===== config.mk =====
export PLATFORM = asap7
export DESIGN_NAME = round_sat_pipe_flat
export DESIGN_NICKNAME = d
export VERILOG_FILES = /design/src/rtl/round_sat_pipe_if.sv /design/src/rtl/round_sat_pipe.sv /design/src/flat_wrapper.sv
export SDC_FILE = /design/constraint.sdc
export NUM_CORES = 1
export LEC_CHECK = 0
export ABC_CLOCK_PERIOD_IN_PS = 610
export BUFFER_PORTS_ARGS = -buffer_cell BUFx4_ASAP7_75t_R
export CAP_MARGIN = 20
export CORE_ASPECT_RATIO = 0.8
export CORE_MARGIN = 1.5
export CORE_UTILIZATION = 51
export CORNER = WC
export CTS_BUF_LIST = BUFx16f_ASAP7_75t_R
export CTS_CLUSTER_DIAMETER = 20
export CTS_CLUSTER_SIZE = 30
export DETAILED_ROUTE_END_ITERATION = 10
export PLACE_DENSITY_LB_ADDON = 0.12
export SLEW_MARGIN = 40
export SYNTH_ARGS = -nofsm -noshare
export SYNTH_HDL_FRONTEND = slang
export SYNTH_SLANG_ARGS = --single-unit

===== constraint.sdc =====
# times in ps, capacitances in fF
create_clock -name i_clk -period 610 [get_ports i_clk]
set_input_delay 122 -clock i_clk [delete_from_list [all_inputs] [get_ports i_clk]]
set_output_delay 122 -clock i_clk [all_outputs]
set_load 0.5 [all_outputs]

===== src/rtl/round_sat_pipe_if.sv =====
// round_sat_pipe_if
//   Streaming bundle for the requantiser: the wide input beat (valid/ready,
//   rounding mode, packed lanes) and the narrow output beat (valid/ready,
//   packed lanes, per-lane clamp flags).
//   Modports:
//     slave  - the requantiser's view (consumes din, produces dout)
//     master - the upstream/downstream environment's view
//   Parameters: WI input lane width, WO output lane width, NCH lane count.
interface round_sat_pipe_if #(
  parameter int WI  = 31,
  parameter int WO  = 10,
  parameter int NCH = 2
);
  logic               in_vld;
  logic               in_rdy;
  logic [1:0]         mode;
  logic [NCH*WI-1:0]  din;
  logic               out_vld;
  logic               out_rdy;
  logic [NCH*WO-1:0]  dout;
  logic [NCH-1:0]     out_sat;

  modport slave (
    input  in_vld, mode, din, out_rdy,
    output in_rdy, out_vld, dout, out_sat
  );

  modport master (
    output in_vld, mode, din, out_rdy,
    input  in_rdy, out_vld, dout, out_sat
  );
endinterface


===== src/rtl/round_sat_pipe.sv =====
// round_sat_pipe
//   Multi-lane two-stage requantiser. Each signed WI-bit lane loses its
//   D = WI-WO LSBs under a per-beat rounding mode, then is clamped to WO bits.
//   Stage 1 registers the rounded sum (WO+1 bits, so it cannot wrap), stage 2
//   clamps and registers the output beat. Both stages advance together
//   whenever the output slot is empty or being drained.
//   Optional feature macro: ROUND_SAT_CNT_EN (saturation event counter).
//   Without it sat_cnt is tied to zero and no counter flops exist.
// Ports
//   i_clk      clock, rising edge
//   i_rst      synchronous reset, active high
//   bus        round_sat_pipe_if.slave (in_vld/in_rdy/mode/din,
//              out_vld/out_rdy/dout/out_sat)
//   i_clr      clears sticky flags and event counter
//   o_sat_stk  per-lane sticky OR of out_sat over accepted output beats
//   o_sat_cnt  number of accepted output beats with any lane clamped
module round_sat_pipe #(
  parameter int WI      = 31,
  parameter int WO      = 10,
  parameter int NCH     = 2,
  parameter int SYM_SAT = 1,
  parameter int CNT_W   = 16
) (
  input  logic              i_clk,
  input  logic              i_rst,
  round_sat_pipe_if.slave   bus,
  input  logic              i_clr,
  output logic [NCH-1:0]    o_sat_stk,
  output logic [CNT_W-1:0]  o_sat_cnt
);

  localparam int D = WI - WO;

  localparam logic [1:0] M_TRUNC = 2'd0;
  localparam logic [1:0] M_AWAY  = 2'd1;
  localparam logic [1:0] M_EVEN  = 2'd2;
  localparam logic [1:0] M_UP    = 2'd3;

  // Clamp limits in the WO+1 bit sum domain and in the WO bit output domain.
  localparam logic [WO:0]   C_MAX      = {2'b00, {(WO-1){1'b1}}};
  localparam logic [WO:0]   C_MIN      = {2'b11, {(WO-1){1'b0}}};
  localparam logic [WO-1:0] C_OUT_MAX  = {1'b0, {(WO-1){1'b1}}};
  localparam logic [WO-1:0] C_OUT_NSYM = {1'b1, {(WO-2){1'b0}}, 1'b1};

  logic           w_en;
  logic           r_s1_vld;
  logic           r_out_vld;
  logic [NCH-1:0] w_sat_all;
  logic           w_hs;
  logic           w_any_sat;

  assign w_en        = ~r_out_vld | bus.out_rdy;
  assign bus.in_rdy  = w_en;
  assign bus.out_vld = r_out_vld;

  always_ff @(posedge i_clk) begin
    if (i_rst) begin
      r_s1_vld  <= 1'b0;
      r_out_vld <= 1'b0;
    end else if (w_en) begin
      r_s1_vld  <= bus.in_vld;
      r_out_vld <= r_s1_vld;
    end
  end

  genvar k;
  for (k = 0; k < NCH; k++) begin : g_lane
    logic [WI-1:0] w_x;
    logic [WO-1:0] w_q;
    logic          w_h;
    logic          w_r;
    logic          w_s;
    logic          w_inc;
    logic [WO:0]   w_sum;
    logic [WO:0]   r_sum;
    logic          w_pos_ovf;
    logic          w_neg_ovf;
    logic [WO-1:0] w_dout_nxt;
    logic          w_sat_nxt;
    logic [WO-1:0] r_dout;
    logic          r_sat;

    assign w_x = bus.din[k*WI +: WI];
    // Upper WO bits are exactly the floor of din / 2^D in two's complement.
    assign w_q = w_x[WI-1:D];
    assign w_h = w_x[D-1];
    assign w_r = |w_x[D-2:0];
    assign w_s = w_x[WI-1];

    always_comb begin
      w_inc = 1'b0;
      case (bus.mode)
        M_TRUNC: w_inc = 1'b0;
        M_AWAY:  w_inc = w_h & (w_r | ~w_s);
        M_EVEN:  w_inc = w_h & (w_r | w_q[0]);
        M_UP:    w_inc = w_h;
        default: w_inc = 1'b0;
      endcase
    end

    assign w_sum = {w_q[WO-1], w_q} + {{WO{1'b0}}, w_inc};

    // The sum only exceeds the positive limit by rounding up from the top
    // code; the negative limit is reached only by the most negative code.
    assign w_pos_ovf = $signed(r_sum) > $signed(C_MAX);
    assign w_neg_ovf = (SYM_SAT != 0) && (r_sum == C_MIN);

    always_comb begin
      w_dout_nxt = r_sum[WO-1:0];
      w_sat_nxt  = 1'b0;
      if (w_pos_ovf) begin
        w_dout_nxt = C_OUT_MAX;
        w_sat_nxt  = 1'b1;
      end else if (w_neg_ovf) begin
        w_dout_nxt = C_OUT_NSYM;
        w_sat_nxt  = 1'b1;
      end
    end

    // Data registers load only with a valid beat so bubbles leave dout as-is.
    always_ff @(posedge i_clk) begin
      if (i_rst) begin
        r_sum  <= '0;
        r_dout <= '0;
        r_sat  <= 1'b0;
      end else if (w_en) begin
        if (bus.in_vld) r_sum <= w_sum;
        if (r_s1_vld) begin
          r_dout <= w_dout_nxt;
          r_sat  <= w_sat_nxt;
        end
      end
    end

    assign bus.dout[k*WO +: WO] = r_dout;
    assign w_sat_all[k]         = r_sat;
  end

  assign bus.out_sat = w_sat_all;
  assign w_hs        = r_out_vld & bus.out_rdy;
  assign w_any_sat   = |w_sat_all;

  logic [NCH-1:0] r_sat_stk;

  // A handshake in the same cycle as clr is recorded after the clear.
  always_ff @(posedge i_clk) begin
    if (i_rst) begin
      r_sat_stk <= '0;
    end else if (i_clr) begin
      r_sat_stk <= w_hs ? w_sat_all : '0;
    end else if (w_hs) begin
      r_sat_stk <= r_sat_stk | w_sat_all;
    end
  end

  assign o_sat_stk = r_sat_stk;

`ifdef ROUND_SAT_CNT_EN
  logic [CNT_W-1:0] r_sat_cnt;

  always_ff @(posedge i_clk) begin
    if (i_rst) begin
      r_sat_cnt <= '0;
    end else if (i_clr) begin
      r_sat_cnt <= (w_hs & w_any_sat) ? CNT_W'(1) : '0;
    end else if (w_hs & w_any_sat & ~(&r_sat_cnt)) begin
      r_sat_cnt <= r_sat_cnt + CNT_W'(1);
    end
  end

  assign o_sat_cnt = r_sat_cnt;
`else
  assign o_sat_cnt = '0;
`endif

endmodule


===== src/flat_wrapper.sv =====
// flat-port wrapper written by rule: the top's interface ports become plain ports
module round_sat_pipe_flat 
#(
  parameter int WI      = 31,
  parameter int WO      = 10,
  parameter int NCH     = 2,
  parameter int SYM_SAT = 1,
  parameter int CNT_W   = 16
)
  (i_clk, i_rst, i_clr, o_sat_stk, o_sat_cnt, bus_in_vld, bus_mode, bus_din, bus_out_rdy, bus_in_rdy, bus_out_vld, bus_dout, bus_out_sat);
  round_sat_pipe_if #(.WI(WI), .WO(WO), .NCH(NCH)) bus_i ();
  input  logic i_clk;
  input  logic i_rst;
  input  logic i_clr;
  output logic [NCH-1:0] o_sat_stk;
  output logic [CNT_W-1:0] o_sat_cnt;
  input wire logic [$bits(bus_i.in_vld)-1:0] bus_in_vld;
  input wire logic [$bits(bus_i.mode)-1:0] bus_mode;
  input wire logic [$bits(bus_i.din)-1:0] bus_din;
  input wire logic [$bits(bus_i.out_rdy)-1:0] bus_out_rdy;
  output wire logic [$bits(bus_i.in_rdy)-1:0] bus_in_rdy;
  output wire logic [$bits(bus_i.out_vld)-1:0] bus_out_vld;
  output wire logic [$bits(bus_i.dout)-1:0] bus_dout;
  output wire logic [$bits(bus_i.out_sat)-1:0] bus_out_sat;
  assign bus_i.in_vld = bus_in_vld;
  assign bus_i.mode = bus_mode;
  assign bus_i.din = bus_din;
  assign bus_i.out_rdy = bus_out_rdy;
  assign bus_in_rdy = bus_i.in_rdy;
  assign bus_out_vld = bus_i.out_vld;
  assign bus_dout = bus_i.dout;
  assign bus_out_sat = bus_i.out_sat;
  round_sat_pipe #(.WI(WI), .WO(WO), .NCH(NCH), .SYM_SAT(SYM_SAT), .CNT_W(CNT_W)) u_core (.i_clk(i_clk), .i_rst(i_rst), .bus(bus_i), .i_clr(i_clr), .o_sat_stk(o_sat_stk), .o_sat_cnt(o_sat_cnt));
endmodule

==> results of run 1 <==
stage by stage:
step | setup slack, ps | area [um2]
after detailed placement | 96.9 | 48.5
after global placement | 100 | 48.5
after floorplan | 134 | 39.6
final | 157 | 50.3
after global routing | 149 | 50.3
after CTS | 159 | 50.3
registers in the layout, indices dropped and copies added (netlist names):
register and flops:
u_core.g_lane.r_sum 22, u_core.g_lane.r_dout 20, u_core.g_lane.r_sat 2, u_core.o_sat_stk 2, u_core.bus.out_vld 1, u_core.r_s1_vld 1
cells by family after synthesis:
logic type / share of synthesized area
xor+xnor: 0.0456
flops: 0.359
buf+inv: 0.125
compound gates: 0.295
simple gates: 0.174
other cells: 0.00112
routing by layer:
metal,part of all wire,up-vias,track usage
M1,-,1224,-
M2,0.42,1459,0.172
M3,0.38,190,0.117
M4,0.17,27,0.0524
M5,0.030,0,0.0197
M6,0,0,0
M7,0,-,0
report_power, final:
group | leakage, nW | switching [mW] | internal, mW
registers | 133 | 0.00398 | 0.0811
logic | 446 | 0.0160 | 0.0232
clock network | 36.8 | 0.0264 | 0.0450
total | 615 | 0.0464 | 0.149
worst reg2reg max path: cells and delay by family (launching register included):
| family | cells | stage delay (ps) |
|---|---|---|
| and+or+nand+nor | 3 | 205 |
| DFF | 1 | 81 |
| buffers and inverters | 1 | 45 |
| AOI/OAI and AO/OA | 1 | 41 |
cell type report:
type | count | area [um2] | area share
clock buffers | 5 | 1.60 | 0.0319
clock inverters | 3 | 0.146 | 0.00290
inverters | 53 | 2.32 | 0.0461
multi-input cells | 175 | 20.1 | 0.399
flip-flops and latches | 48 | 14.0 | 0.279
well taps | 56 | 1.63 | 0.0325
tie cells | 16 | 0.700 | 0.0139
repair buffers | 96 | 9.78 | 0.195
worst paths after layout:
check                                            start                         to
worst max-delay path                       bus_din[18]  u_core.g_lane[0].r_sum[8]
worst min-delay path            u_core.g_lane[0].r_sat     u_core.g_lane[0].r_sat
worst max register to register      u_core.bus.out_vld  u_core.g_lane[1].r_sum[4]
worst min register to register  u_core.g_lane[0].r_sat     u_core.g_lane[0].r_sat
layout by cell type (no fill, tap or decap), drive strengths merged:
cell type / count
OAI21: 3
NOR2: 7
NAND3: 2
OA31: 2
AO32: 2
AO221: 19
XNOR2: 11
AND2: 8
AND5: 2
AO21: 19
OR3: 6
AOI21: 20
TIELO: 16
NOR3: 3
OA21: 13
INV: 56
BUF: 101
OA211: 10
OR4: 8
OR5: 2
OR2: 1
NAND2: 6
AND3: 14
DFFHQN: 48
AOI211: 7
AND4: 10
==> flow_metrics.tcl, run 1 <==
set metrics [dict create \
    drtAntennaViolNets 0 \
    fmax_mhz 2210 \
    cp-start-kind "input pin" \
    maxCapViolations 0 \
    crit_fanout 7 \
    root_buffer "BUFx16f" \
    slowest_stage "OR5x1" \
    cts_setup_buffers 0 \
    leakage_nw 615 \
    wl_m4_um 139 \
    synth_flop_cell "DFFHQNx1" \
    maxSlewViolCount 0 \
    cp_top_family "simple AND/OR/NAND/NOR gates" \
    n_antenna_cell 0 \
    clockBufferDepth 2 \
    skew_ps 3.46 \
    drc 0 \
    syn-cell-area_um2 39.0 \
    gp_congestion 0.530 \
    grt_max_degree 42 \
    crit_cells 7 \
    synth_top_area_frac 0.359 \
    power.density_mw_per_mm2 3910 \
    core_um2 73.5 \
    min_path_cells 1 \
    finalCriticalPeriod_ps 453 \
    grt_pass1_wl_mm 1.34 \
    layout-drive-gt1-share 0.371 \
    hp-class "reg -> reg" \
    overflow 0 \
    synth_seq_cells 48 \
    crit_chain "BUFx4 -> OR4x1 -> OR5x1 -> OR3x1 -> OA211x2 -> AND5x1 -> AOI211x1" \
    ys_seq_area_frac 0.359 \
    grt_pass1_vias 2784 \
    worstPathArrival_ps 486 \
    synthDistinctLibCells 29 \
    cts_tree "built" \
    ff2ff_path_depth 5 \
    fin_cells 452 \
    synth_top_area_cell "DFFHQNx1" \
    cts_resized 0 \
    relSlewSlack 0.505 \
    grt_usage 0.0734 \
    synth_cells 311 \
    ir_drop_mv 2.02 \
    fin_nets 464 \
    async_reset_ff_frac 0 \
    clock-sinks 48 \
    dp_hpwl_um 690 \
    routedLengthm2_um 350 \
    hold_viol_final 0 \
    synth_commonest_cells "53 x INVx1, 48 x DFFHQNx1, 33 x BUFx2" \
    syn_to_final_growth_pct 28.9 \
    cp_data_required_time_ps 643 \
    finalSetupTns_ps 0 \
    outcome "finished clean" \
    fillers 402 \
    die_area_um2 138 \
    first_pass_iters 4 \
    r2r_setup_slack_ps 218 \
    period_share 0.743 \
    cp.buffers_inverters 1 \
    vias 2900 \
    clk_latency_ps 56 \
    cts-buffers-inserted 5 \
    drt-initial-drc-count 111 \
    ys.warnings.count 1 \
    port_buffers 94 \
    wl_m3_um 310 \
    synth_most_common_cell "INVx1" \
    rsz0062_at_grt "no" \
    dpl.cell_count 444 \
    die_w_um 12.8 \
    final_util 0.684 \
    routed_via_density 6.42 \
    slowest_delay_ps 73 \
    hold_buffers 0 \
    routed_wl_um 824 \
    timing.hold.ws_ps 86.5 \
    clkSlewWorstSetupHoldPaths_ps 16 \
    setup_viol 0 \
    ios 111 \
    syn_avg_cell_area_um2 0.125 \
    end_kind "flip-flop" \
    rows 28 \
    start_util 0.531 \
    wl_per_cell_um 1.82 \
    yosys-top-cells-area "DFFHQNx1 36%, AO221x1 7.1%, BUFx2 6.2%" \
    p_total_mw 0.196 \
    crit_type "in -> reg" \
    cts_htree_levels 2 \
    worst_slew_pin_slew_ps 158 \
    fp.dieH_um 10.8 \
]
Power figures use the tool's default switching activity.
==> run 2: changes to the inputs <==
--- a/config.mk
+++ b/config.mk
@@ -5,12 +5,13 @@
 export SDC_FILE = /design/constraint.sdc
 export NUM_CORES = 1
 export LEC_CHECK = 0
-export ABC_CLOCK_PERIOD_IN_PS = 610
+export ABC_AREA = 1
+export ABC_CLOCK_PERIOD_IN_PS = 475
 export BUFFER_PORTS_ARGS = -buffer_cell BUFx4_ASAP7_75t_R
 export CAP_MARGIN = 20
 export CORE_ASPECT_RATIO = 0.8
 export CORE_MARGIN = 1.5
-export CORE_UTILIZATION = 51
+export CORE_UTILIZATION = 52
 export CORNER = WC
 export CTS_BUF_LIST = BUFx16f_ASAP7_75t_R
 export CTS_CLUSTER_DIAMETER = 20
==> constraint.sdc (replaced) <==
# times in ps, capacitances in fF
create_clock -name i_clk -period 475 [get_ports i_clk]
set_input_delay 95 -clock i_clk [delete_from_list [all_inputs] [get_ports i_clk]]
set_output_delay 95 -clock i_clk [all_outputs]
set_load 0.5 [all_outputs]
==> run 2 against run 1 <==
Compared with the run above: first-iteration DRC count decreased by 53%; largest cell class unchanged; area after synthesis up 10%; global-route usage fell by 0.28 points; largest power group unchanged; die area increased by 5.8%; sequential share of layout area fell by 2.1 points; combinational power up 44%; register-to-register slack worse by 120 ps; clock skew shrank 0.12 ps; synthesized cell count increased by 13%; clock power grew 27%.
==> flow_metrics.tcl, run 2 <==
set metrics [dict create \
    outcome "finished clean" \
    ys_seq_area_frac 0.326 \
    reg.largest.list "u_core.g_lane.r_sum (22), u_core.g_lane.r_dout (20)" \
    final_cell_area_um2 54.3 \
    ir_drop_mv 3.28 \
    ios 111 \
    routed_wl_um 838 \
    die_area_um2 146 \
    rsz0062_at_grt "no" \
    cts_tree "built" \
    grt_pass1_vias 2964 \
    root_buffer "BUFx16f" \
    syn_to_final_growth_pct 26.6 \
    r2r-end "u_core.g_lane[1].r_sum[7]" \
    synth_top_area_frac 0.326 \
    n_antenna_cell 0 \
    p_seq_frac 0.426 \
    maxCapViolations 0 \
    synth_flop_cell "DFFHQNx1" \
    fin_nets 507 \
    wl_per_cell_um 1.69 \
    leakage_nw 645 \
    r2r_setup_slack_ps 95 \
    setup_viol 0 \
    fmax_mhz 2470 \
    overflow 0 \
    core_um2 79.1 \
    ff2ff_path_depth 8 \
    clock-sinks 48 \
    cp-endpoint "bus_in_rdy" \
    cts_setup_buffers 0 \
    relSlewSlack 0.473 \
    finalCriticalPeriod_ps 406 \
    placed_area_um2 52.6 \
    routed_via_density 6.05 \
    first_pass_iters 4 \
    cts_htree_levels 2 \
    rows 29 \
    start_util 0.542 \
    clockPowerShare 0.352 \
    cts-buffers-inserted 5 \
    netSwitchingPower_mw 0.0642 \
    port_buffers 94 \
    cp_data_required_time_ps 380 \
    crit_type "reg -> out" \
    drc 0 \
    maxSlewViolCount 0 \
    grt_pass1_wl_mm 1.40 \
    fillers 425 \
    cts_resized 0 \
    hp-class "reg -> reg" \
    crit_start "u_core.bus.out_vld" \
    layout-drive-gt1-share 0.368 \
    layout_common_cells "94 x BUFx4, 56 x INVx1, 48 x DFFHQNx1" \
    clkSlewWorstSetupHoldPaths_ps 16 \
    die_w_um 13.2 \
    drtAntennaViolNets 0 \
    yosys-top-cells-area "DFFHQNx1 33%, AOI221x1 8.6%, NOR2x1 7.1%" \
    clk_latency_ps 56 \
    end_kind "primary output" \
    worstPathArrival_ps 311 \
    grt_usage 0.0706 \
    vias 3000 \
    clockBufferDepth 2 \
    cp-start-kind "flip-flop" \
    r2r_start "u_core.bus.out_vld" \
    swShare 0.249 \
    hold_buffers 0 \
    syn-cell-area_um2 42.9 \
    regMostFlops "u_core.g_lane.r_sum" \
    drt-initial-drc-count 52 \
    period_share 0.854 \
    final_common_cell "BUFx4" \
    comb_power_share 0.222 \
    fp.dieH_um 11.1 \
    synth_seq_cells 48 \
    syn_avg_cell_area_um2 0.122 \
    synth_top_area_cell "DFFHQNx1" \
    crit_fanout 11 \
    internal_power_mw 0.192 \
    hold_viol_final 0 \
    synth_most_common_cell "INVx1" \
    power.density_mw_per_mm2 4740 \
    async_reset_ff_frac 0 \
    worst_slew_pin_slew_ps 169 \
    dp_hpwl_um 715 \
    synth_commonest_cells "56 x INVx1, 48 x DFFHQNx1, 35 x BUFx2, 35 x NOR2x1, 28 x NAND2x1" \
    skew_ps 3.34 \
    synth_cells 352 \
    finalSetupTns_ps 0 \
    grt_max_degree 31 \
    ys.warnings.count 1 \
    synthDistinctLibCells 27 \
    largest_register_ffs 22 \
    gp_congestion 0.542 \
]
-- run 2: cell types whose count changed in the layout (fill, tap and decap cells not counted), sizes merged, moves of 11 or more --
cell / previous run / this run
AO221: 19 / 0
AOI221: 0 / 18
NAND2: 6 / 31
NOR2: 7 / 40
OAI21: 3 / 14
XNOR2: 11 / 0
-- run 2: per-stage QoR --
| step | instances | util | total power, mW | setup WS, ps | hold WS (ps) |
|---|---|---|---|---|---|
| floorplan | 367 | - | 0.149 | 67.8 | 83.0 |
| global placement | 489 | 0.665 | 0.168 | 36.8 | 86.3 |
| detailed placement | 489 | 0.665 | 0.169 | 27.9 | 87.1 |
| CTS | 496 | 0.687 | 0.258 | 70.3 | 87.3 |
| global route | 496 | 0.687 | 0.263 | 58.6 | 90.3 |
| finish | 496 | 0.687 | 0.257 | 69.4 | 87.1 |
-- run 2: power groups by stage --
stage	Clock (mW)	Sequential, mW	Combinational [mW]
after detailed placement	0	0.112	0.0573
after global placement	0	0.112	0.0568
after global routing	0.0930	0.110	0.0604
after floorplan	0	0.111	0.0381
after CTS	0.0907	0.109	0.0575
final	0.0906	0.109	0.0571
-- run 2: kinds of logic (layout without fill, tap and decap cells) --
family / after synthesis / in the layout / synth area share
xor+xnor: 4 / 4 / 0.0150
simple gates: 110 / 110 / 0.252
flops: 48 / 48 / 0.326
compound gates: 94 / 94 / 0.279
other cells: 1 / 16 / 0.00102
buf+inv: 95 / 166 / 0.127
-- run 2: how the worst min path moves through the flow --
stage / start / to / slack (ps) / cells past startpoint
floorplan: u_core.g_lane[0].r_sat / u_core.g_lane[0].r_sat / 83 / 1
global placement: u_core.g_lane[0].r_sat / u_core.g_lane[0].r_sat / 86 / 1
detailed placement: u_core.g_lane[1].r_sat / u_core.g_lane[1].r_sat / 87 / 1
CTS: u_core.g_lane[1].r_sat / u_core.g_lane[1].r_sat / 87 / 1
global route: u_core.g_lane[1].r_sat / u_core.g_lane[1].r_sat / 90 / 1
finish: u_core.g_lane[1].r_sat / u_core.g_lane[1].r_sat / 87 / 1
-- run 2: area by class of cell --
class / count / area, um2 / area share
Tie cell: 16 / 0.700 / 0.0129
Tap cell: 58 / 1.69 / 0.0312
Multi-Input combinational cell: 208 / 23.4 / 0.431
Clock inverter: 2 / 0.102 / 0.00188
Sequential cell: 48 / 14.0 / 0.258
Clock buffer: 5 / 1.60 / 0.0295
Inverter: 57 / 2.52 / 0.0465
Timing Repair Buffer: 102 / 10.3 / 0.189
-- run 2: metal layers --
metal,GRT usage,wire length (um)
M5,0.0234,36
M4,0.0456,113
M3,0.117,323
M2,0.162,364
M6,0,0
M7,0,0
-- run 2: worst max-delay path, cell delays in order (launching register included) --
cell and delay [ps]:
DFFHQNx1 83, NOR2x1 41, INVx1 25, BUFx2 52, BUFx4 51
==> run 3: changes to the inputs <==
--- a/config.mk
+++ b/config.mk
@@ -17,8 +17,10 @@
 export CTS_CLUSTER_DIAMETER = 20
 export CTS_CLUSTER_SIZE = 30
 export DETAILED_ROUTE_END_ITERATION = 10
+export MAX_ROUTING_LAYER = M5
 export PLACE_DENSITY_LB_ADDON = 0.12
-export SLEW_MARGIN = 40
+export SETUP_SLACK_MARGIN = 50.0
+export SLEW_MARGIN = 20
 export SYNTH_ARGS = -nofsm -noshare
 export SYNTH_HDL_FRONTEND = slang
 export SYNTH_SLANG_ARGS = --single-unit
==> run 3 against run 2 <==
Compared with the run above: first-iteration DRC count up 44%; sequential share of layout area down 0.17 points; register-to-register slack about the same; worst setup slack better by 1.1 ps; clock power up 6.5%; fmax up 0.27%; combinational power about the same; global-route usage up 2.1 points; cell count up 0.20%; largest cell class unchanged.
==> flow_metrics.tcl, run 3 (same netlist as run 2, synthesis figures left out) <==
set metrics [dict create \
    syn_to_final_growth_pct 27.4 \
    grt_pass1_wl_mm 1.37 \
    ff2ff_path_depth 8 \
    worstPathArrival_ps 309 \
    core_um2 79.1 \
    p_seq_frac 0.415 \
    fillers 454 \
    layout-drive-gt1-share 0.369 \
    hold_viol_final 0 \
    netSwitchingPower_mw 0.0681 \
    cts-buffers-inserted 5 \
    ios 111 \
    fmax_mhz 2470 \
    dp_hpwl_um 714 \
    maxSlewViolCount 0 \
    final_cell_area_um2 54.6 \
    setup_viol 0 \
    clock-sinks 48 \
    start_util 0.542 \
    fin_cells 497 \
    cts_setup_buffers 0 \
    cp_data_required_time_ps 380 \
    vias 3040 \
    crit_type "reg -> out" \
    root_buffer "BUFx16f" \
    cp-start-kind "flip-flop" \
    gp_congestion 0.561 \
    routedLengthm2_um 379 \
    reg.largest.list "u_core.g_lane.r_sum (22), u_core.g_lane.r_dout (20)" \
    largest_register_ffs 22 \
    relSlewSlack 0.303 \
    port_buffers 94 \
    cp-endpoint "bus_in_rdy" \
    drt-initial-drc-count 75 \
    leakage_nw 647 \
    routed_via_density 6.12 \
    dp_worst_setup_slack_ps 26.5 \
    layout_common_cells "94 x BUFx4, 56 x INVx1, 48 x DFFHQNx1" \
    hold_buffers 0 \
    crit_start "u_core.bus.out_vld" \
    internal_power_mw 0.194 \
    wl_m3_um 320 \
    ir_drop_mv 4.14 \
    finalCriticalPeriod_ps 404 \
    area.sequential_um2 14.0 \
    wl_m4_um 95 \
    first_pass_iters 2 \
    clockBufferDepth 2 \
    clockPowerShare 0.367 \
    skew_ps 3.88 \
    placed_area_um2 52.6 \
    cts_htree_levels 2 \
    grt_pass1_vias 3010 \
    r2r_setup_slack_ps 96 \
    grt_max_degree 31 \
    outcome "finished clean" \
    timing.hold.ws_ps 86.3 \
    drtAntennaViolNets 0 \
    cts_resized 0 \
    worst_slew_pin_slew_ps 223 \
    period_share 0.852 \
    crit_fanout 11 \
    wl_per_cell_um 1.68 \
    grt_usage 0.0917 \
    r2r-end "u_core.g_lane[1].r_sum[7]" \
    hp-class "reg -> reg" \
    die_area_um2 146 \
    regMostFlops "u_core.g_lane.r_sum" \
    dpl.cell_count 489 \
    drc 0 \
    end_kind "primary output" \
    comb_power_share 0.218 \
    clk_latency_ps 57 \
    routed_wl_um 835 \
    die_w_um 13.2 \
    maxCapViolations 0 \
    swShare 0.259 \
    cts_tree "built" \
    final_util 0.691 \
    clkSlewWorstSetupHoldPaths_ps 16 \
    r2r_start "u_core.bus.out_vld" \
    multi_input_area_um2 23.4 \
    rows 29 \
    overflow 0 \
    p_total_mw 0.263 \
    fp.dieH_um 11.1 \
    n_antenna_cell 0 \
    fin_nets 507 \
    finalSetupTns_ps 0 \
    finalWorstSetupSlack_ps 70.5 \
    rsz0062_at_grt "no" \
    final_common_cell "BUFx4" \
    power.density_mw_per_mm2 4810 \
]
-- run 3: power groups by stage --
| stage | Sequential [mW] | Combinational, mW | Clock (mW) |
|---|---|---|---|
| floorplan | 0.111 | 0.0381 | 0 |
| finish | 0.109 | 0.0572 | 0.0965 |
| CTS | 0.109 | 0.0577 | 0.0969 |
| global placement | 0.112 | 0.0568 | 0 |
| global route | 0.110 | 0.0605 | 0.100 |
| detailed placement | 0.112 | 0.0575 | 0 |
-- run 3: per-layer routing --
metal	part of all wire	global-route usage
M2	0.45	0.167
M4	0.11	0.0384
M5	0.047	0.0263
M6	0	-
M7	0	-
M3	0.38	0.115
-- run 3: worst min-delay path by stage --
stage,startpoint,endpoint,slack (ps),cells after the start
final,u_core.g_lane[0].r_sat,u_core.g_lane[0].r_sat,86,1
after global routing,bus_din[56],u_core.g_lane[1].r_sum[4],89,3
after CTS,u_core.g_lane[0].r_sat,u_core.g_lane[0].r_sat,87,1
after detailed placement,u_core.g_lane[0].r_sat,u_core.g_lane[0].r_sat,86,1
after global placement,u_core.g_lane[0].r_sat,u_core.g_lane[0].r_sat,86,1
after floorplan,u_core.g_lane[0].r_sat,u_core.g_lane[0].r_sat,83,1
-- run 3: worst max-delay path, cell delays in order, from the launching register on --
cell,delay (ps)
DFFHQNx1,83
NOR2x1,42
INVx1,25
BUFx2,52
BUFx4,51
-- run 3: final cells by class --
| cell class | count | share of cell area |
|---|---|---|
| clock buffer | 5 | 0.0294 |
| clock inverter | 3 | 0.00854 |
| inverter | 57 | 0.0459 |
| multi-input combinational | 208 | 0.428 |
| sequential | 48 | 0.256 |
| tap | 58 | 0.0310 |
| tie | 16 | 0.0128 |
| timing repair buffer | 102 | 0.188 |
